$ cat src/rtl/mdl_abspgcntr.sv
// Absolute page counter and seek sequencer for the bubble shift front end.
// Tracks loop position one page per rotation, seeks to a target page and sequences start/stop.
module mdl_abspgcntr #(
    parameter int unsigned PAGE_MAX = 2052
) (
    input  logic        i_MCLK,
    input  logic        i_SYS_RST_n,
    input  logic        i_CLK2M_PCEN_n,
    input  logic [19:0] i_ROT20_n,
    input  logic        i_BSEN_n,
    input  logic        i_CMD_START,
    input  logic        i_CMD_ABORT,
    input  logic [11:0] i_TARGET_PG,
    output logic        o_ABSPGCNTR_CNT_START,
    output logic        o_ABSPGCNTR_CNT_STOP,
    output logic        o_VALPG_ACC_FLAG,
    output logic [11:0] o_ABSPG,
    output logic        o_BUSY,
    output logic        o_PGERR
);

    localparam logic [11:0] PgMax = 12'(PAGE_MAX);

    localparam logic [2:0] StIdle   = 3'd0;
    localparam logic [2:0] StArm    = 3'd1;
    localparam logic [2:0] StStart  = 3'd2;
    localparam logic [2:0] StSeek   = 3'd3;
    localparam logic [2:0] StAccess = 3'd4;
    localparam logic [2:0] StStop   = 3'd5;

    logic [2:0]  state_q, state_d;
    logic [11:0] abspg_q, abspg_d;
    logic [11:0] target_q, target_d;
    logic        cnt_start_q, cnt_start_d;
    logic        cnt_stop_q, cnt_stop_d;
    logic        valpg_q, valpg_d;
    logic        busy_q, busy_d;
    logic        pgerr_q, pgerr_d;

    logic        tick;
    logic        eor;
    logic        counting;
    logic [11:0] pg_next;

    assign tick     = ~i_CLK2M_PCEN_n;
    assign eor      = tick & ~i_ROT20_n[19];
    assign counting = eor & ~i_BSEN_n &
                      ((state_q == StStart) | (state_q == StSeek) |
                       (state_q == StAccess) | (state_q == StStop));
    assign pg_next  = (abspg_q == PgMax) ? 12'd0 : abspg_q + 12'd1;

    always_comb begin
        state_d     = state_q;
        abspg_d     = abspg_q;
        target_d    = target_q;
        cnt_start_d = cnt_start_q;
        cnt_stop_d  = cnt_stop_q;
        valpg_d     = valpg_q;
        busy_d      = busy_q;
        pgerr_d     = pgerr_q;

        // Page tracking runs independently of sequencing, including on an abort tick.
        if (counting) begin
            abspg_d = pg_next;
        end

        if (tick) begin
            case (state_q)
                StIdle: begin
                    if (i_CMD_START) begin
                        if (i_TARGET_PG <= PgMax) begin
                            target_d = i_TARGET_PG;
                            pgerr_d  = 1'b0;
                            busy_d   = 1'b1;
                            state_d  = StArm;
                        end else begin
                            pgerr_d = 1'b1;
                        end
                    end
                end
                StArm: begin
                    if (i_CMD_ABORT) begin
                        busy_d  = 1'b0;
                        state_d = StIdle;
                    end else if (eor) begin
                        cnt_start_d = 1'b1;
                        state_d     = StStart;
                    end
                end
                StStart, StSeek, StAccess: begin
                    if (i_CMD_ABORT) begin
                        cnt_start_d = 1'b0;
                        valpg_d     = 1'b0;
                        cnt_stop_d  = 1'b1;
                        state_d     = StStop;
                    end else if (state_q == StStart) begin
                        if (eor) begin
                            cnt_start_d = 1'b0;
                            state_d     = StSeek;
                        end
                    end else if (state_q == StSeek) begin
                        // Compare against the page being entered, so the current page needs a full loop.
                        if (counting && (pg_next == target_q)) begin
                            valpg_d = 1'b1;
                            state_d = StAccess;
                        end
                    end else if (eor) begin
                        valpg_d    = 1'b0;
                        cnt_stop_d = 1'b1;
                        state_d    = StStop;
                    end
                end
                StStop: begin
                    if (i_BSEN_n) begin
                        cnt_stop_d = 1'b0;
                        busy_d     = 1'b0;
                        state_d    = StIdle;
                    end
                end
                default: begin
                    cnt_start_d = 1'b0;
                    cnt_stop_d  = 1'b0;
                    valpg_d     = 1'b0;
                    busy_d      = 1'b0;
                    state_d     = StIdle;
                end
            endcase
        end
    end

    always_ff @(posedge i_MCLK or negedge i_SYS_RST_n) begin
        if (!i_SYS_RST_n) begin
            state_q     <= StIdle;
            abspg_q     <= 12'd0;
            target_q    <= 12'd0;
            cnt_start_q <= 1'b0;
            cnt_stop_q  <= 1'b0;
            valpg_q     <= 1'b0;
            busy_q      <= 1'b0;
            pgerr_q     <= 1'b0;
        end else begin
            state_q     <= state_d;
            abspg_q     <= abspg_d;
            target_q    <= target_d;
            cnt_start_q <= cnt_start_d;
            cnt_stop_q  <= cnt_stop_d;
            valpg_q     <= valpg_d;
            busy_q      <= busy_d;
            pgerr_q     <= pgerr_d;
        end
    end

    assign o_ABSPGCNTR_CNT_START = cnt_start_q;
    assign o_ABSPGCNTR_CNT_STOP  = cnt_stop_q;
    assign o_VALPG_ACC_FLAG      = valpg_q;
    assign o_ABSPG               = abspg_q;
    assign o_BUSY                = busy_q;
    assign o_PGERR               = pgerr_q;

endmodule

$ cat config.mk
export PLATFORM = ihp-sg13g2
export DESIGN_NAME = mdl_abspgcntr
export DESIGN_NICKNAME = d
export VERILOG_FILES = /design/src/rtl/mdl_abspgcntr.sv
export SDC_FILE = /design/constraint.sdc
export NUM_CORES = 1
export LEC_CHECK = 0
export BUFFER_PORTS_ARGS = -buffer_cell sg13g2_buf_2
export CORE_MARGIN = 35
export CORE_UTILIZATION = 59
export DETAILED_ROUTE_END_ITERATION = 10
export GPL_TIMING_DRIVEN = 0
export PLACE_DENSITY = 0.87
export SETUP_SLACK_MARGIN = 0.02
export SLEW_MARGIN = 20
export SYNTH_ARGS = -nofsm -noshare
export SYNTH_HDL_FRONTEND = slang
export SYNTH_SLANG_ARGS = --single-unit
$ cat constraint.sdc
create_clock -name i_MCLK -period 2.77 [get_ports i_MCLK]
set_input_delay 0.1385 -clock i_MCLK [delete_from_list [all_inputs] [get_ports i_MCLK]]
set_output_delay 0.1385 -clock i_MCLK [all_outputs]
set_load 0.02 [all_outputs]
$ cat ihp-sg13g2_excerpts/config.mk
# Some lines of ihp-sg13g2/config.mk
# The design's config.mk overrides what is set with ?=.
export DONT_USE_CELLS += \
sg13g2_lgcp_1 \
sg13g2_sighold \
sg13g2_slgcp_1 \
sg13g2_dfrbp_2
export MIN_ROUTING_LAYER    ?= Metal2
export MAX_ROUTING_LAYER    ?= Metal5
$ cat ihp-sg13g2_excerpts/tech.lef
# Some lines of ihp-sg13g2/lef/sg13g2_tech.lef
LAYER Metal2
  TYPE ROUTING ;
  DIRECTION VERTICAL ;
  PITCH 0.48 ;
  WIDTH 0.20 ;
END Metal2
LAYER Metal3
  TYPE ROUTING ;
  DIRECTION HORIZONTAL ;
  PITCH 0.42 ;
  WIDTH 0.20 ;
END Metal3
LAYER Metal4
  TYPE ROUTING ;
  DIRECTION VERTICAL ;
  PITCH 0.48 ;
  WIDTH 0.20 ;
END Metal4
LAYER Metal5
  TYPE ROUTING ;
  DIRECTION HORIZONTAL ;
  PITCH 0.42 ;
  WIDTH 0.20 ;
END Metal5
# Some lines of ihp-sg13g2/lef/sg13g2_stdcell.lef
SITE CoreSite
  CLASS CORE ;
  SIZE 0.48 BY 3.78 ;
END CoreSite
$ cat ihp-sg13g2_excerpts/setRC.tcl
# Some lines of ihp-sg13g2/setRC.tcl
# kohm/um and pF/um, for estimates until the routed wires are extracted.
set_layer_rc -layer Metal2 -resistance 2.53519E-03 -capacitance 1.69121E-04
set_layer_rc -layer Metal3 -resistance 1.54329E-03 -capacitance 1.82832E-04
set_layer_rc -layer Metal4 -resistance 6.31424E-04 -capacitance 1.66454E-04
set_layer_rc -layer Metal5 -resistance 6.84051E-04 -capacitance 8.57431E-05
set_wire_rc -signal -resistance 2.07259E-03 -capacitance 1.73072E-04
set_wire_rc -clock -resistance 2.48603E-03 -capacitance 1.44812E-04
$ cat ihp-sg13g2_excerpts/cells.lib
/* Parts of the Liberty data used for synthesis and timing (excerpt, values as in the source). It
   holds, for a selection of cell families, the type with the most instances after synthesis (run
   1). Some cells of the worst setup path after layout (run 1) are included. Some of that path's
   arcs have their delay table, in full. Where several tables fit an arc's edges, the slowest sets
   its delay; tables that set no delay on this path are left out. The other tables are samples, cut
   to their first index points. Other cells, attributes and tables are omitted. */
/* ihp-sg13g2/lib/sg13g2_stdcell_typ_1p20V_25C.lib */
library (sg13g2_stdcell_typ_1p20V_25C) {
  delay_model : table_lookup;
  capacitive_load_unit (1,pf);
  leakage_power_unit : "1pW";
  time_unit : "1ns";
  voltage_unit : "1V";
  input_threshold_pct_fall : 50;
  input_threshold_pct_rise : 50;
  nom_temperature : 25;
  nom_voltage : 1.2;
  output_threshold_pct_fall : 50;
  output_threshold_pct_rise : 50;
  slew_lower_threshold_pct_fall : 20;
  slew_lower_threshold_pct_rise : 20;
  slew_upper_threshold_pct_fall : 80;
  slew_upper_threshold_pct_rise : 80;
  operating_conditions (sg13g2_stdcell_typ_1p20V_25C) {
    process : 1;
    temperature : 25;
    voltage : 1.2;
  }
  power_lut_template (POWER_7x7ds1) {
    variable_1 : input_transition_time;
    variable_2 : total_output_net_capacitance;
  }
  lu_table_template (TIMING_DELAY_7x7ds1) {
    variable_1 : input_net_transition;
    variable_2 : total_output_net_capacitance;
  }
  power_lut_template (passive_POWER_7x1ds1) {
    variable_1 : input_transition_time;
  }
  cell (sg13g2_buf_4) {
    area : 14.5152;
    pin (X) {
      direction : "output";
      function : "A";
      timing () {
        related_pin : "A";
        timing_sense : positive_unate;
        timing_type : combinational;
        cell_fall (TIMING_DELAY_7x7ds1) {
          index_1 ("0.0186, 0.0966, 0.174, 0.3294, 0.6408, 1.263, 2.5074");
          index_2 ("0.001, 0.0936, 0.156, 0.2592, 0.432, 0.72, 1.2");
          values ( \
            "0.0624446, 0.126646, 0.162059, 0.219971, 0.3164, 0.47678, 0.744084", \
            "0.0998451, 0.165055, 0.200625, 0.258456, 0.354944, 0.515315, 0.782426", \
            "0.124525, 0.191821, 0.227359, 0.285247, 0.381483, 0.541902, 0.809068", \
            "0.159644, 0.231784, 0.267445, 0.325087, 0.421314, 0.581694, 0.848629", \
            "0.206049, 0.287523, 0.324136, 0.381138, 0.476863, 0.636349, 0.903047", \
            "0.260422, 0.356317, 0.393672, 0.451581, 0.546171, 0.704788, 0.970741", \
            "0.316414, 0.433542, 0.476436, 0.536923, 0.632485, 0.792146, 1.05667" \
          );
        }
      }
    }
    pin (A) {
      direction : "input";
      capacitance : 0.00370215;
    }
  }
  cell (sg13g2_dfrbpq_1) {
    area : 48.9888;
    cell_leakage_power : 510.516;
    pin (Q) {
      direction : "output";
      function : "IQ";
    }
    pin (CLK) {
      direction : "input";
      capacitance : 0.00276968;
      internal_power () {
        rise_power (passive_POWER_7x1ds1) {
          index_1 ("0.0186, 0.0966");
          values ( \
            "0.0110468, 0.0106605" \
          );
        }
      }
    }
    pin (D) {
      direction : "input";
      capacitance : 0.00141962;
    }
    pin (RESET_B) {
      direction : "input";
      capacitance : 0.00508666;
    }
    ff (IQ,IQN) {
      clear : "RESET_B'";
      clocked_on : "CLK";
      next_state : "D";
    }
  }
  cell (sg13g2_nand4_1) {
    area : 10.8864;
    pin (Y) {
      direction : "output";
      function : "!(A*B*C*D)";
      timing () {
        related_pin : "C";
        timing_sense : negative_unate;
        timing_type : combinational;
        cell_fall (TIMING_DELAY_7x7ds1) {
          index_1 ("0.0186, 0.0966, 0.174, 0.3294, 0.6408, 1.263, 2.5074");
          index_2 ("0.001, 0.0234, 0.039, 0.0648, 0.108, 0.18, 0.3");
          values ( \
            "0.0791897, 0.257114, 0.379621, 0.581898, 0.920276, 1.48483, 2.42468", \
            "0.10484, 0.287102, 0.410026, 0.612881, 0.951772, 1.51633, 2.45636", \
            "0.122763, 0.31317, 0.436788, 0.639716, 0.978718, 1.5433, 2.48382", \
            "0.149237, 0.359991, 0.487556, 0.692292, 1.03187, 1.59691, 2.53813", \
            "0.184844, 0.43981, 0.57861, 0.793643, 1.13878, 1.70466, 2.64554", \
            "0.231357, 0.56474, 0.728882, 0.968928, 1.3381, 1.91894, 2.86522", \
            "0.305536, 0.750595, 0.96008, 1.24848, 1.67121, 2.30329, 3.28792" \
          );
        }
      }
    }
    pin (A) {
      direction : "input";
      capacitance : 0.00287103;
    }
    pin (B) {
      direction : "input";
      capacitance : 0.00301034;
    }
    pin (C) {
      direction : "input";
      capacitance : 0.00302907;
    }
    pin (D) {
      direction : "input";
      capacitance : 0.00299934;
    }
  }
  cell (sg13g2_nor2_1) {
    area : 7.2576;
    cell_leakage_power : 82.9235;
    pin (Y) {
      direction : "output";
      function : "!(A+B)";
    }
    pin (A) {
      direction : "input";
      capacitance : 0.00304068;
    }
    pin (B) {
      direction : "input";
      capacitance : 0.00291906;
    }
  }
  cell (sg13g2_o21ai_1) {
    area : 9.072;
    cell_leakage_power : 126.64;
    pin (Y) {
      direction : "output";
      function : "!((A1+A2)*B1)";
      timing () {
        related_pin : "B1";
        timing_sense : negative_unate;
        timing_type : combinational;
        when : "(!A1 * A2)";
        cell_fall (TIMING_DELAY_7x7ds1) {
          index_1 ("0.0186, 0.0966, 0.174, 0.3294, 0.6408, 1.263, 2.5074");
          index_2 ("0.001, 0.0234, 0.039, 0.0648, 0.108, 0.18, 0.3");
          values ( \
            "0.0305325, 0.125421, 0.189685, 0.295857, 0.473533, 0.769475, 1.2627", \
            "0.0513187, 0.164905, 0.230136, 0.336448, 0.514298, 0.81075, 1.30396", \
            "0.0623565, 0.198658, 0.268314, 0.376429, 0.554242, 0.850408, 1.34397", \
            "0.0764785, 0.250706, 0.332275, 0.450627, 0.633447, 0.929889, 1.42266", \
            "0.0946925, 0.325776, 0.429484, 0.57201, 0.778373, 1.08925, 1.58432", \
            "0.116567, 0.429012, 0.565673, 0.750947, 1.00547, 1.36629, 1.89842", \
            "0.139551, 0.558188, 0.747135, 0.995308, 1.33004, 1.78661, 2.42144" \
          );
        }
      }
      internal_power () {
        related_pin : "B1";
        rise_power (POWER_7x7ds1) {
          index_1 ("0.0186, 0.0966, 0.174");
          index_2 ("0.001, 0.0234");
          values ( \
            "0.00172614, 0.00224959", \
            "0.00156982, 0.00200902", \
            "0.00172095, 0.00186158" \
          );
        }
      }
    }
    pin (A1) {
      direction : "input";
      capacitance : 0.00337155;
    }
    pin (A2) {
      direction : "input";
      capacitance : 0.0033406;
    }
    pin (B1) {
      direction : "input";
      capacitance : 0.00320963;
    }
  }
}
Word level (Yosys, flattened, before mapping)
Cells that the tools add are included.
{"block": "totals", "n_memories": 0, "regBits": 32, "mem_bits_rw": 0, "romBits": 0, "input_bits": 38, "latch_bits": 0}
{"block": "op_classes", "n_div": 0, "n_addsub": 1, "order_cmp": 1, "n_mul": 0, "muxes": 34, "reduce_logical": 13, "shift": 0, "bitwise_logic": 13, "eq_ne": 22}
{"cell": "$mux W3", "n": 11}
{"cell": "$reduce_and A6 Y1", "n": 3}
{"cell": "$mux W1", "n": 17}
{"cell": "$ne A3 B3 Y1 const B", "n": 5}
{"cell": "$add A12 B1 Y12 const B", "n": 1}
{"cell": "$eq A12 B12 Y1", "n": 1}
{"cell": "$eq A12 B12 Y1 const B", "n": 1}
{"cell": "$le A12 B12 Y1 const B", "n": 1}
{"cell": "$mux W12", "n": 1}
{"cell": "$ne A2 B2 Y1 const B", "n": 6}
{"cell": "$ne A4 B4 Y1 const B", "n": 3}
{"cell": "$pmux W3 S4", "n": 1}
{"cell": "$reduce_and A8 Y1", "n": 1}
{"cell": "$not A1 Y1", "n": 7}
{"cell": "$eq A3 B2 Y1 const B", "n": 2}
{"cell": "$eq A3 B3 Y1 const B", "n": 2}
{"cell": "$pmux W1 S3", "n": 2}
{"cell": "$reduce_or A3 Y1", "n": 2}
{"cell": "$ne A5 B5 Y1 const B", "n": 1}
{"cell": "$reduce_and A5 Y1", "n": 1}
{"cell": "$pmux W1 S4", "n": 1}
{"cell": "$reduce_and A4 Y1", "n": 1}
{"cell": "$reduce_or A2 Y1", "n": 2}
{"cell": "$and A1 B1 Y1", "n": 3}
{"cell": "other kinds (6)", "n": 8}

Longest topological paths before layout
Gate-level depths: netlist (run 1).
{"block": "depth", "ltp_word": 11, "depth_mapped": 8}

Worst setup path before layout (run 1)
Ideal clock, no wire load.
{"block": "synth_path", "path_type": "reg2reg", "from": "register abspg_q[1], in the netlist o_ABSPG[1]", "to": "register valpg_q, in the netlist o_VALPG_ACC_FLAG", "arrival_time_ns": 1.297, "stages_incl_launch_ff": 9, "path_buffers": 2, "path_slack_ns": 1.344, "cell_sequence": "dfrbpq_1 -> buf_8 -> nand4_1 -> buf_4 -> nor2_1 -> mux2_1 -> a221oi_1 -> nand4_1 -> o21ai_1"}
{"block": "synth_between", "elab_chain_cells": 6, "elab_cells_between_ends": 7}
{"element": "from (decl)", "line": "32", "source": "logic [11:0] abspg_q, abspg_d;"}
{"element": "from (signal assigned)", "line": "143", "source": "abspg_q <= abspg_d;"}
{"element": "$add A12 B1 Y12 or $eq A12 B12 Y1 (tied branches)", "line": "50", "source": "assign pg_next = (abspg_q == PgMax) ? 12'd0 : abspg_q + 12'd1;"}
{"element": "$mux W12 (*)", "line": "50"}
{"element": "$eq A12 B12 Y1 (*)", "line": "103", "source": "if (counting && (pg_next == target_q)) begin"}
{"element": "$logic_and A1 B1 Y1 (*)", "line": "103"}
{"element": "$ne A4 B4 Y1 (no line) (*)"}
{"element": "$reduce_and A5 Y1 (no line) (*)"}
{"element": "to (signal assigned)", "line": "147", "source": "valpg_q <= valpg_d;"}
{"element": "to (decl)", "line": "36", "source": "logic valpg_q, valpg_d;"}
Every way passes the cells marked *; elsewhere a longest branch is shown, timed or not.
A chain may end at the register's enable or synchronous reset.

Worst setup path in the final report (run 1)
{"block": "layout_path", "from": "register abspg_q[2], in the netlist o_ABSPG[2]", "to": "register valpg_q, in the netlist o_VALPG_ACC_FLAG"}
Same word-level chain as after synthesis.

Use of the excerpt's cells after synthesis (run 1)
{"cell": "dfrbpq_1", "n": 32, "area_um2": 1567.6}
{"cell": "nor2_1", "n": 22, "area_um2": 159.7}
{"cell": "o21ai_1", "n": 21, "area_um2": 190.5}
{"cell": "nand4_1", "n": 7, "area_um2": 76.2}
{"cell": "buf_4", "n": 2, "area_um2": 29.0}
{"cell": "other types (27)", "n": 152, "area_um2": 1667.4}
{"cell": "total", "n": 236, "area_um2": 3690.4}

Cell delays on the worst setup path of the routed design (run 1)
Loads are pin plus wire capacitance. Wire resistance can move a delay away from a plain table lookup.
{"block": "layout_path_start", "path_type": "reg2reg", "launch_clk_at_ns": 0.2149}
{"cell": "dfrbpq_1", "arc": "CLK to Q", "edge_in_out": "rise to rise", "wire_delay_in_ns": 0.0000, "input_transition_ns": 0.0352, "load_cap_pF": 0.0081, "cell_delay_ns": 0.1850}
{"cell": "buf_1", "arc": "A to X", "edge_in_out": "rise to rise", "wire_delay_in_ns": 0.0001, "input_transition_ns": 0.0429, "load_cap_pF": 0.0338, "cell_delay_ns": 0.1548}
{"cell": "nand4_1", "arc": "C to Y", "edge_in_out": "rise to fall", "wire_delay_in_ns": 0.0002, "input_transition_ns": 0.1434, "load_cap_pF": 0.0041, "cell_delay_ns": 0.1418}
{"cell": "buf_4", "arc": "A to X", "edge_in_out": "fall to fall", "wire_delay_in_ns": 0.0000, "input_transition_ns": 0.0926, "load_cap_pF": 0.0147, "cell_delay_ns": 0.1074}
{"cell": "buf_1", "arc": "A to X", "edge_in_out": "fall to fall", "wire_delay_in_ns": 0.0003, "input_transition_ns": 0.0281, "load_cap_pF": 0.0363, "cell_delay_ns": 0.1408}
{"cell": "nor4_2", "arc": "B to Y", "edge_in_out": "fall to rise", "wire_delay_in_ns": 0.0003, "input_transition_ns": 0.1176, "load_cap_pF": 0.0086, "cell_delay_ns": 0.1820}
{"cell": "o21ai_1", "arc": "B1 to Y", "edge_in_out": "rise to fall", "wire_delay_in_ns": 0.0001, "input_transition_ns": 0.1398, "load_cap_pF": 0.0047, "cell_delay_ns": 0.0786}
{"cell": "a221oi_1", "arc": "A2 to Y", "edge_in_out": "fall to rise", "wire_delay_in_ns": 0.0000, "input_transition_ns": 0.0586, "load_cap_pF": 0.0186, "cell_delay_ns": 0.2919}
{"cell": "nand4_1", "arc": "D to Y", "edge_in_out": "rise to fall", "wire_delay_in_ns": 0.0002, "input_transition_ns": 0.2886, "load_cap_pF": 0.0074, "cell_delay_ns": 0.2024}
{"cell": "o21ai_1", "arc": "A2 to Y", "edge_in_out": "fall to rise", "wire_delay_in_ns": 0.0001, "input_transition_ns": 0.1320, "load_cap_pF": 0.0024, "cell_delay_ns": 0.1080}
{"block": "layout_capture", "arrival_time_ns": 1.8088, "t_required_ns": 2.8545, "path_slack_ns": 1.0457}

==> impl_results.md, run 1 <==
* Skew final at 0.00257 ns
* Pwr/cell area at 393 nW/µm²
* Sequential power share at 0.543
* # DRC at 0
* Crit path arrival time at 1.81 ns
* Port Buffer Count at 34
* Post-Syn Area at 3690 µm²
* R2R Path Start: o_ABSPG[2]
* Pwr Total at 0.00167 W
* Max clock buf depth at 2
* Largest net degree at the start of global routing at 9
* Num tapcells at 0
* WS Path Type: reg2reg
* Final min period at 1.72 ns
* Hold Path Depth at 3
* Post-synth top flop: dfrbpq_1
* # setup viols final at 0
* Synth Instances at 236
* Total global routing overflow at 0
* Synth area leaders: dfrbpq_1 42%, mux2_1 5.9%, xnor2_1 5.5%
* Clk sinks at 32
* Clock insertion delay at the later pin of the skew report at 0.22 ns
* Syn Nets at 274
* Root Driver: buf_4
* Row cnt at 20
* Slew @ Worst Pin at 0.560 ns
* Max frequency at 580 MHz
* GRT busiest layer: Metal2
* Share of layout cells above drive strength 1 at 0.180
* Finished Layout Cells at 295
* Switching share of power at 0.277
* Relative slew slack at 0.777
* Pre-Repair DR Iteration Count at 4
* GP Congestion at 0.522
* Reg clk slew, reported paths at 0.04 ns
* Starting Density at 0.620
* Post-synthesis sequential area ratio at 0.425
* Combinational Power Share at 0.327
* Slew Viols, Final at 0
* Tcrit/Tclk final at 0.622
* Hpwl dp at 6.03 mm
* Critical register-to-register path endpoint: o_VALPG_ACC_FLAG
* Max-fanout violation count at 0
* # hold bufs at CTS at 0
* CTS Buf Count at 9
* Critical path launch point type: register
* Area delta synth->final at 15.0%
* Synth Register Bits at 32
* Per-cell routed wire length at 24.9 µm
* Hold Path Origin: i_TARGET_PG[9]
* Mapped Avg Cell Area at 15.6 µm²
* P_int at 0.00121 W
* CP Capture Type: register
* Overall routing resource usage at 0.0459
* Worst R2R Setup Slack at 1.05 ns
* Vias per inst at 6.21
* Vias in the first global route at 1,848
* Dpl ws at 1.06 ns
* Total setup buffers inserted after CTS at 0
* Maxcap violations at 0
* First-pass GRT wire length at 11.4 mm
* Status: completed
* Initial antenna violation count at 0
* PnR worst setup slack at 1.05 ns
* Die area at 22,200 µm²
* Peak supply drop at 7.08 mV
* Synth cell types at 32
* IO Pins at 55
* Diode count at 0
* Metal3 usage at 0.0757
* Post_cts resized at 0
* Yosys warnings at 1
* Via total after detailed routing at 1,832
* H-Tree Depth at 3
* Leakage at 128 nW
* Required @ worst endpoint at 2.85 ns
* Psw at 0.000463 W
* Die span in y at 149 µm
* Chip width at 149 µm
* CTS tree: done
* Yosys top cell by area: dfrbpq_1
* Hold WC Path Type: in2reg
* Clk pwr share at 0.129
* Critical path peak fanout at 8
* RSZ-0062 raised after global routing: no
* WL final at 7.33 mm
* Final antenna-violating net count at 0
* Setup TNS Final at 0 ns
* Metal2 GRT Util at 0.112
* Post-Place Cells at 286
* Final net count at 335
* Core region area at 5950 µm²
* Yosys top cell area share at 0.425
* Metal4 GRT Util at 0
* Final Hold Viols at 0
* Hold Crit Endpoint: target_q[9]
* R2R depth at 9
* DR iter-0 viols at 124
==> synthesized netlist by cell type, drive strengths merged (5+ instances only) <==
library cell	instances
nand3	6
dfrbpq	32
xnor2	14
o21ai	21
or3	6
nor4	6
mux2	12
nand2	20
nor3	12
buf	11
inv	11
a21oi	16
nand2b	5
nor2	22
nand4	7
==> power groups by stage <==
stage	Sequential [W]	Clock, W	Combinational [W]
detailed placement	0.000915	0	0.000540
global placement	0.000910	0	0.000510
floorplan	0.000916	0	0.000378
global route	0.000921	0.000233	0.000598
CTS	0.000908	0.000218	0.000544
finish	0.000908	0.000216	0.000547
==> cells by family (layout without fill, tap and decap cells) <==
| kind of cell | count (synthesis) | after routing | share of synthesized area |
|---|---|---|---|
| XOR/XNOR | 18 | 18 | 0.0708 |
| AO/OA/AOI/OAI | 47 | 47 | 0.126 |
| AND/OR/NAND/NOR | 105 | 105 | 0.271 |
| flip-flops | 32 | 32 | 0.425 |
| multiplexers | 12 | 12 | 0.0590 |
| buffers and inverters | 22 | 81 | 0.0477 |
==> flip-flops by register name, summed over array words and instances, names as in the netlist <==
register and flops:
o_ABSPG 12, target_q 12, state_q 3, o_ABSPGCNTR_CNT_START 1, o_ABSPGCNTR_CNT_STOP 1, o_BUSY 1
o_PGERR 1, o_VALPG_ACC_FLAG 1
==> stage by stage <==
stage          utilization  hold WS, ns  area (µm²)
6_report             0.713       0.0872        4250
3_5_place_dp         0.691        0.282        4120
3_3_place_gp         0.672        0.272        4000
5_1_grt              0.713       0.0847        4250
4_1_cts              0.713       0.0781        4250
2_1_floorplan            -        0.234        3690
==> routing by layer <==
metal	part of all wire	wire, µm
Metal5	0	0
Metal4	0.022	162
Metal3	0.45	3330
Metal2	0.52	3840
==> how the worst max path moves through the flow <==
| stage | from | endpoint | slack (ns) | cells after the start |
|---|---|---|---|---|
| 2_1_floorplan | o_ABSPG[1] | o_VALPG_ACC_FLAG | 1.34 | 8 |
| 3_3_place_gp | o_ABSPG[2] | o_VALPG_ACC_FLAG | 1.20 | 7 |
| 3_5_place_dp | o_ABSPG[2] | o_VALPG_ACC_FLAG | 1.06 | 9 |
| 4_1_cts | o_ABSPG[2] | o_VALPG_ACC_FLAG | 1.04 | 9 |
| 5_1_grt | o_ABSPG[2] | o_VALPG_ACC_FLAG | 0.88 | 9 |
| 6_report | o_ABSPG[2] | o_VALPG_ACC_FLAG | 1.05 | 9 |
==> cell type report <==
class / count / area (µm²)
Buffer: 11 / 116
Clock buffer: 9 / 131
Fill cell: 297 / 1710
Inverter: 11 / 59.9
Multi-Input combinational cell: 182 / 1950
Sequential cell: 32 / 1570
Timing Repair Buffer: 50 / 425
==> worst max-delay path, stage by stage (launching register included) <==
cell and delay [ns]:
dfrbpq_1 0.19, buf_1 0.15, nand4_1 0.14, buf_4 0.11, buf_1 0.14, nor4_2 0.18
o21ai_1 0.08, a221oi_1 0.29, nand4_1 0.20, o21ai_1 0.11
==> cell usage in the layout, fill, tap and decap left out, types with 7 or more instances in the layout <==
cell type	Yosys	routed
nand2_1	20	20
buf_2	3	37
o21ai_1	21	21
mux2_1	12	12
a21oi_1	16	16
nor2_1	22	22
dfrbpq_1	32	32
nor3_1	11	11
xnor2_1	14	14
buf_4	2	11
buf_1	5	21
inv_1	11	11
nand4_1	7	7
Note: power is estimated with default switching activity, not from simulation.
==> run 2: changes to the inputs <==
Settings changed: ABC_AREA from default to 1, CORE_UTILIZATION 59 to 49, PLACE_DENSITY 0.87 to 0.78.
Clock period 2.77 ns to 1.39 ns, I/O delays scaled along.
==> impl_results.md, run 2 <==
* DR iter-0 viols at 178
* Post-synth top flop: dfrbpq_1
* WL final at 8.76 mm
* Port Buffer Count at 35
* Clk sinks at 32
* Synth Instances at 271
* Most numerous cell in the Yosys netlist: nand2_1
* P_int at 0.00292 W
* # setup viols final at 5
* Psw at 0.00158 W
* Final min period at 1.60 ns
* Most common library cell in the layout ignoring fill and taps: buf_1
* Critical path launch point type: register
* Synth area leaders: dfrbpq_1 44%, nand2_1 12%, nor2_1 8.2%
* Hold slack at 0.0311 ns
* H-Tree Depth at 3
* PnR worst setup slack at -0.209 ns
* Diode count at 0
* Post-synthesis sequential area ratio at 0.444
* Compound-cell area share of the yosys netlist at 0.0914
* Final antenna-violating net count at 0
* Pwr/cell area at 995 nW/µm²
* Violated checks: negative setup slack
* Crit path arrival time at 1.71 ns
* Die area at 24,000 µm²
* Vias per inst at 5.74
* Status: finished, violations left
* Final net count at 406
* Post-Syn Area at 3530 µm²
* Post-Place Cells at 315
* Xor/xnor cell area share of the yosys netlist at 0.0205
* Yosys top cell by area: dfrbpq_1
* Max frequency at 626 MHz
* Initial antenna violation count at 0
* Final Hold Viols at 0
* Syn Nets at 309
* Yosys top cell area share at 0.444
* Hpwl dp at 6.14 mm
* Maxcap violations at 0
* Core region area at 6710 µm²
* CTS tree: done
* Combinational Power Share at 0.424
* Slew Viols, Final at 0
* Chip width at 155 µm
* Critical path peak fanout at 4
* Clock insertion delay at the later pin of the skew report at 0.22 ns
* Fraction of the mapped netlist area in simple logic gates at 0.372
* WS Path Type: reg2reg
* Sequential power share at 0.457
* CP max stage cell: dfrbpq_2
* Skew final at 0.00428 ns
* Dpl ws at -0.232 ns
* Finished Layout Cells at 373
* CP Capture Type: register
* IO Pins at 55
* Switching share of power at 0.351
* Die span in y at 155 µm
* Fill cell count at 356
* Yosys warnings at 1
* # DRC at 0
* Mapped Avg Cell Area at 13.0 µm²
* Slew @ Worst Pin at 0.242 ns
* Pre-Repair DR Iteration Count at 4
* Synth cell types at 23
* RSZ-0062 raised after global routing: yes
* Num tapcells at 0
* GP Congestion at 0.510
* Relative slew slack at 0.903
* Tcrit/Tclk final at 1.15
* Synth top cells by count: 57 x nand2_1, 40 x nor2_1, 35 x inv_1
* CTS Buf Count at 9
* Commonest cells after routing, fill and taps aside: 53 x buf_1, 49 x nand2_1, 43 x buf_2
* Largest family of logic cells by synthesized area: simple AND/OR/NAND/NOR gates
* Total global routing overflow at 0
* Leakage at 159 nW
* Clk pwr share at 0.119
* Via total after detailed routing at 2,140
* Synth Register Bits at 32
* Worst path max stage delay at 0.19 ns
* Required @ worst endpoint at 1.50 ns
* Vias in the first global route at 2,050
* Largest net degree at the start of global routing at 9
* CP most frequent cell: nand2_1
* Area delta synth->final at 27.9%
* Peak supply drop at 13.6 mV
* Per-cell routed wire length at 23.5 µm
* # hold bufs at CTS at 0
* Root Driver: buf_4
* First-pass GRT wire length at 13.3 mm
* Reg clk slew, reported paths at 0.04 ns
* Max-fanout violation count at 0
* Max clock buf depth at 2
* Hold WC Path Type: in2reg
* Starting Density at 0.527
* Post-synthesis mux area share at 0.0103
* Overall routing resource usage at 0.0493
* Share of layout cells above drive strength 1 at 0.231
* CP cell instances: buf_2 -> nor2_2 -> nand2_1 -> nor2_1 -> nand2_2 -> nand3_1 -> nand2_1 -> nor3_2 -> nand2_1 -> nor2b_1 -> nand3_1 -> nor2_2 -> nand2_2 -> nand2_2 -> nand2_2 -> nand2_1 -> nand2_1
* Row cnt at 21
[run 2: cell count changes after synthesis, sizes merged, moves of 7 or more]
cell,change
mux2,-10
a21oi,+9
nand3,+21
xnor2,-9
nor2,+21
o21ai,-13
inv,+24
buf,-7
nand2,+43
[run 2: routing by layer]
metal	GRT usage	wire length [µm]	vias to the layer above
Metal1	-	-	1106
Metal2	0.120	4220	951
Metal3	0.0805	3900	81
Metal4	0.000734	604	2
Metal5	0	26	-
[run 2: kinds of logic (layout without fill, tap and decap cells)]
group | count (synthesis) | in the layout
AND/OR/NAND/NOR | 158 | 158
multiplexers | 2 | 2
XOR/XNOR | 5 | 5
buffers and inverters | 39 | 141
AO/OA/AOI/OAI | 35 | 35
flip-flops | 32 | 32
[run 2: layout make-up]
class / instances / area [µm²] / area share
sequential: 32 / 1580 / 0.349
buffer: 4 / 29.0 / 0.00642
clock buffer: 16 / 181 / 0.0401
inverter: 35 / 191 / 0.0422
timing repair buffer: 86 / 719 / 0.159
multi-input combinational: 200 / 1820 / 0.403
[run 2: worst paths after layout]
check / to / slack (ns) / from / cells past startpoint
min: target_q[6] / 0.03 / i_TARGET_PG[6] / 3
min in group asynchronous: o_ABSPG[7] / 0.21 / i_SYS_RST_n / 2
max: state_q[1] / -0.21 / o_ABSPG[3] / 17
max reg2reg: state_q[1] / -0.21 / o_ABSPG[3] / 17
min reg2reg: target_q[6] / 0.30 / target_q[6] / 2
max in group asynchronous: target_q[4] / 0.76 / i_SYS_RST_n / 3
[run 2: timing repair]
| action | 4_1_cts | 5_1_grt |
|---|---|---|
| pin swaps | 14 | 8 |
| setup endpoints to repair | 4 | 24 |
| setup buffers | 39 | 5 |
| cloned | 0 | 0 |
| resized for setup | 12 | 14 |
| hold endpoints to repair | 0 | 0 |
[run 2: critical path, delay by kind of cell (launching register included)]
kind / cells / cell delay (ns)
simple gates: 16 / 1.21
flops: 1 / 0.19
buf+inv: 1 / 0.10
[run 2: power groups by stage]
| stage | Combinational [W] | Clock, W | Sequential [W] |
|---|---|---|---|
| after floorplan | 0.000901 | 0 | 0.00215 |
| after global placement | 0.00140 | 0 | 0.00207 |
| after detailed placement | 0.00145 | 0 | 0.00209 |
| after CTS | 0.00178 | 0.000546 | 0.00205 |
| after global routing | 0.00212 | 0.000585 | 0.00209 |
| final | 0.00191 | 0.000535 | 0.00206 |
[run 2: metrics by stage]
stage                      util  area (µm²)  total power (W)  setup TNS, ns
after floorplan               -        3540          0.00305         -0.180
after global placement    0.575        3860          0.00348         -0.808
after detailed placement  0.585        3920          0.00354         -0.899
after CTS                 0.662        4440          0.00438         -0.725
after global routing      0.674        4520          0.00480          -1.82
final                     0.674        4520          0.00450         -0.948
==> run 3: changes to the inputs <==
Settings changed: ABC_AREA 1 to default, PLACE_DENSITY 0.78 to 0.77.
==> impl_results.md, run 3 (synthesis gave the netlist of run 1 again) <==
* Status: completed
* Leakage at 184 nW
* Final Cell Area at 4610 µm²
* Overall routing resource usage at 0.0458
* Row cnt at 22
* Via total after detailed routing at 2,042
* Crit path arrival time at 1.46 ns
* Hold Path Origin: i_TARGET_PG[9]
* Max-fanout violation count at 0
* # setup viols final at 0
* Final antenna-violating net count at 0
* CTS tree: done
* Share of layout cells above drive strength 1 at 0.231
* Clock insertion delay at the later pin of the skew report at 0.22 ns
* Sequential power share at 0.514
* First-pass GRT wire length at 12.5 mm
* Reg clk slew, reported paths at 0.04 ns
* Vias in the first global route at 1,926
* Die area at 24,600 µm²
* Skew final at 0.00366 ns
* Maxcap violations at 0
* Vias per inst at 6.13
* Clk pwr share at 0.144
* Chip width at 157 µm
* IO Pins at 55
* Max frequency at 728 MHz
* Final net count at 366
* RSZ-0062 raised after global routing: yes
* Hold slack at 0.0163 ns
* DR iter-0 viols at 134
* Setup TNS Final at 0 ns
* WL final at 8.45 mm
* Fill cell count at 388
* Switching share of power at 0.287
* CTS Buf Count at 9
* GP Congestion at 0.503
* # hold bufs at CTS at 0
* Hold WC Path Type: in2reg
* Slew Viols, Final at 0
* R2R Path Start: o_ABSPG[9]
* Hold Path Depth at 3
* Largest net degree at the start of global routing at 9
* CP Capture Type: register
* Final min period at 1.37 ns
* Clk sinks at 32
* Max clock buf depth at 2
* P_int at 0.00254 W
* # DRC at 0
* Worst R2R Setup Slack at 0.02 ns
* Hpwl dp at 6.25 mm
* Commonest cells after routing, fill and taps aside: 53 x buf_1, 42 x buf_2, 21 x o21ai_1, 21 x dfrbpq_1, 20 x nor2_1
* Final Hold Viols at 0
* Die span in y at 157 µm
* Critical path peak fanout at 7
* Core region area at 7190 µm²
* WS Path Type: reg2reg
* Total global routing overflow at 0
* Per-cell routed wire length at 25.4 µm
* Psw at 0.00102 W
* Num tapcells at 0
* Peak supply drop at 7.57 mV
* H-Tree Depth at 3
* Tcrit/Tclk final at 0.988
* Critical path launch point type: register
* Initial antenna violation count at 0
* Root Driver: buf_4
* Port Buffer Count at 34
* Critical register-to-register path endpoint: state_q[2]
* Pre-Repair DR Iteration Count at 4
* Placed cell areas at 4120 µm²
* Pwr/cell area at 773 nW/µm²
* Hold Crit Endpoint: target_q[9]
* Area delta synth->final at 25.0%
* Combinational Power Share at 0.342
* Starting Density at 0.514
* Pwr Total at 0.00357 W
* Slew @ Worst Pin at 0.231 ns
* Required @ worst endpoint at 1.48 ns
* R2R depth at 8
* Diode count at 0
* Most common library cell in the layout ignoring fill and taps: buf_1
* Relative slew slack at 0.908
## run 3: cell count changes in the layout (fill, tap and decap cells not counted), moves of 9 or more
cell / previous run / this run
nand2_2: 14 / 1
nand3_1: 27 / 6
nand2_1: 49 / 19
mux2_1: 2 / 12
xnor2_1: 5 / 14
inv_1: 35 / 11
o21ai_1: 8 / 21
nor2_1: 38 / 20
## run 3: repair_timing
action | 4_1_cts | 5_1_grt
endpoints found under the setup margin | 18 | 15
resized for setup | 20 | 13
pin swaps | 15 | 21
setup buffers | 17 | 22
## run 3: critical path, cell delays in order (launching register included)
cell and delay (ns):
dfrbpq_2 0.20, buf_8 0.07, buf_2 0.11, nand3_1 0.14, buf_1 0.11, a221oi_1 0.13
nand4_1 0.17, or3_1 0.21, o21ai_1 0.11
## run 3: how the worst max path moves through the flow
stage | startpoint | to | slack (ns) | cells past startpoint
2_1_floorplan | o_ABSPG[1] | o_VALPG_ACC_FLAG | 0.02 | 8
3_3_place_gp | o_ABSPG[1] | state_q[2] | -0.15 | 8
3_5_place_dp | o_ABSPG[2] | state_q[2] | -0.34 | 9
4_1_cts | state_q[1] | state_q[0] | -0.01 | 9
5_1_grt | o_ABSPG[0] | state_q[2] | -0.06 | 9
6_report | o_ABSPG[9] | state_q[2] | 0.02 | 8
## run 3: power groups by stage
stage	Clock (W)	Sequential, W	Combinational [W]
finish	0.000513	0.00183	0.00122
global route	0.000562	0.00187	0.00134
CTS	0.000526	0.00183	0.00120
detailed placement	0	0.00183	0.00109
global placement	0	0.00182	0.00103
floorplan	0	0.00183	0.000753
## run 3: metal layers
| metal | vias to the layer above | wire length, µm | GRT usage | share of wire |
|---|---|---|---|---|
| Metal1 | 1053 | - | - | - |
| Metal2 | 925 | 4400 | 0.115 | 0.52 |
| Metal3 | 64 | 3700 | 0.0722 | 0.44 |
| Metal4 | 0 | 358 | 0.000182 | 0.042 |
| Metal5 | - | 0 | 0 | 0 |
## run 3: through the flow
step                std cells  setup WS [ns]  utilization
floorplan                 236         0.0236            -
global placement          270         -0.145        0.557
detailed placement        286         -0.335        0.573
CTS                       318        -0.0134        0.629
global route              333        -0.0641        0.642
finish                    333         0.0167        0.642
## run 3: area by class of cell
class	instances	area, µm²	area share
inverter	11	59.9	0.0130
sequential	32	1590	0.344
timing repair buffer	84	731	0.159
buffer	8	68.9	0.0149
multi-input combinational	182	1980	0.430
clock buffer	16	181	0.0393
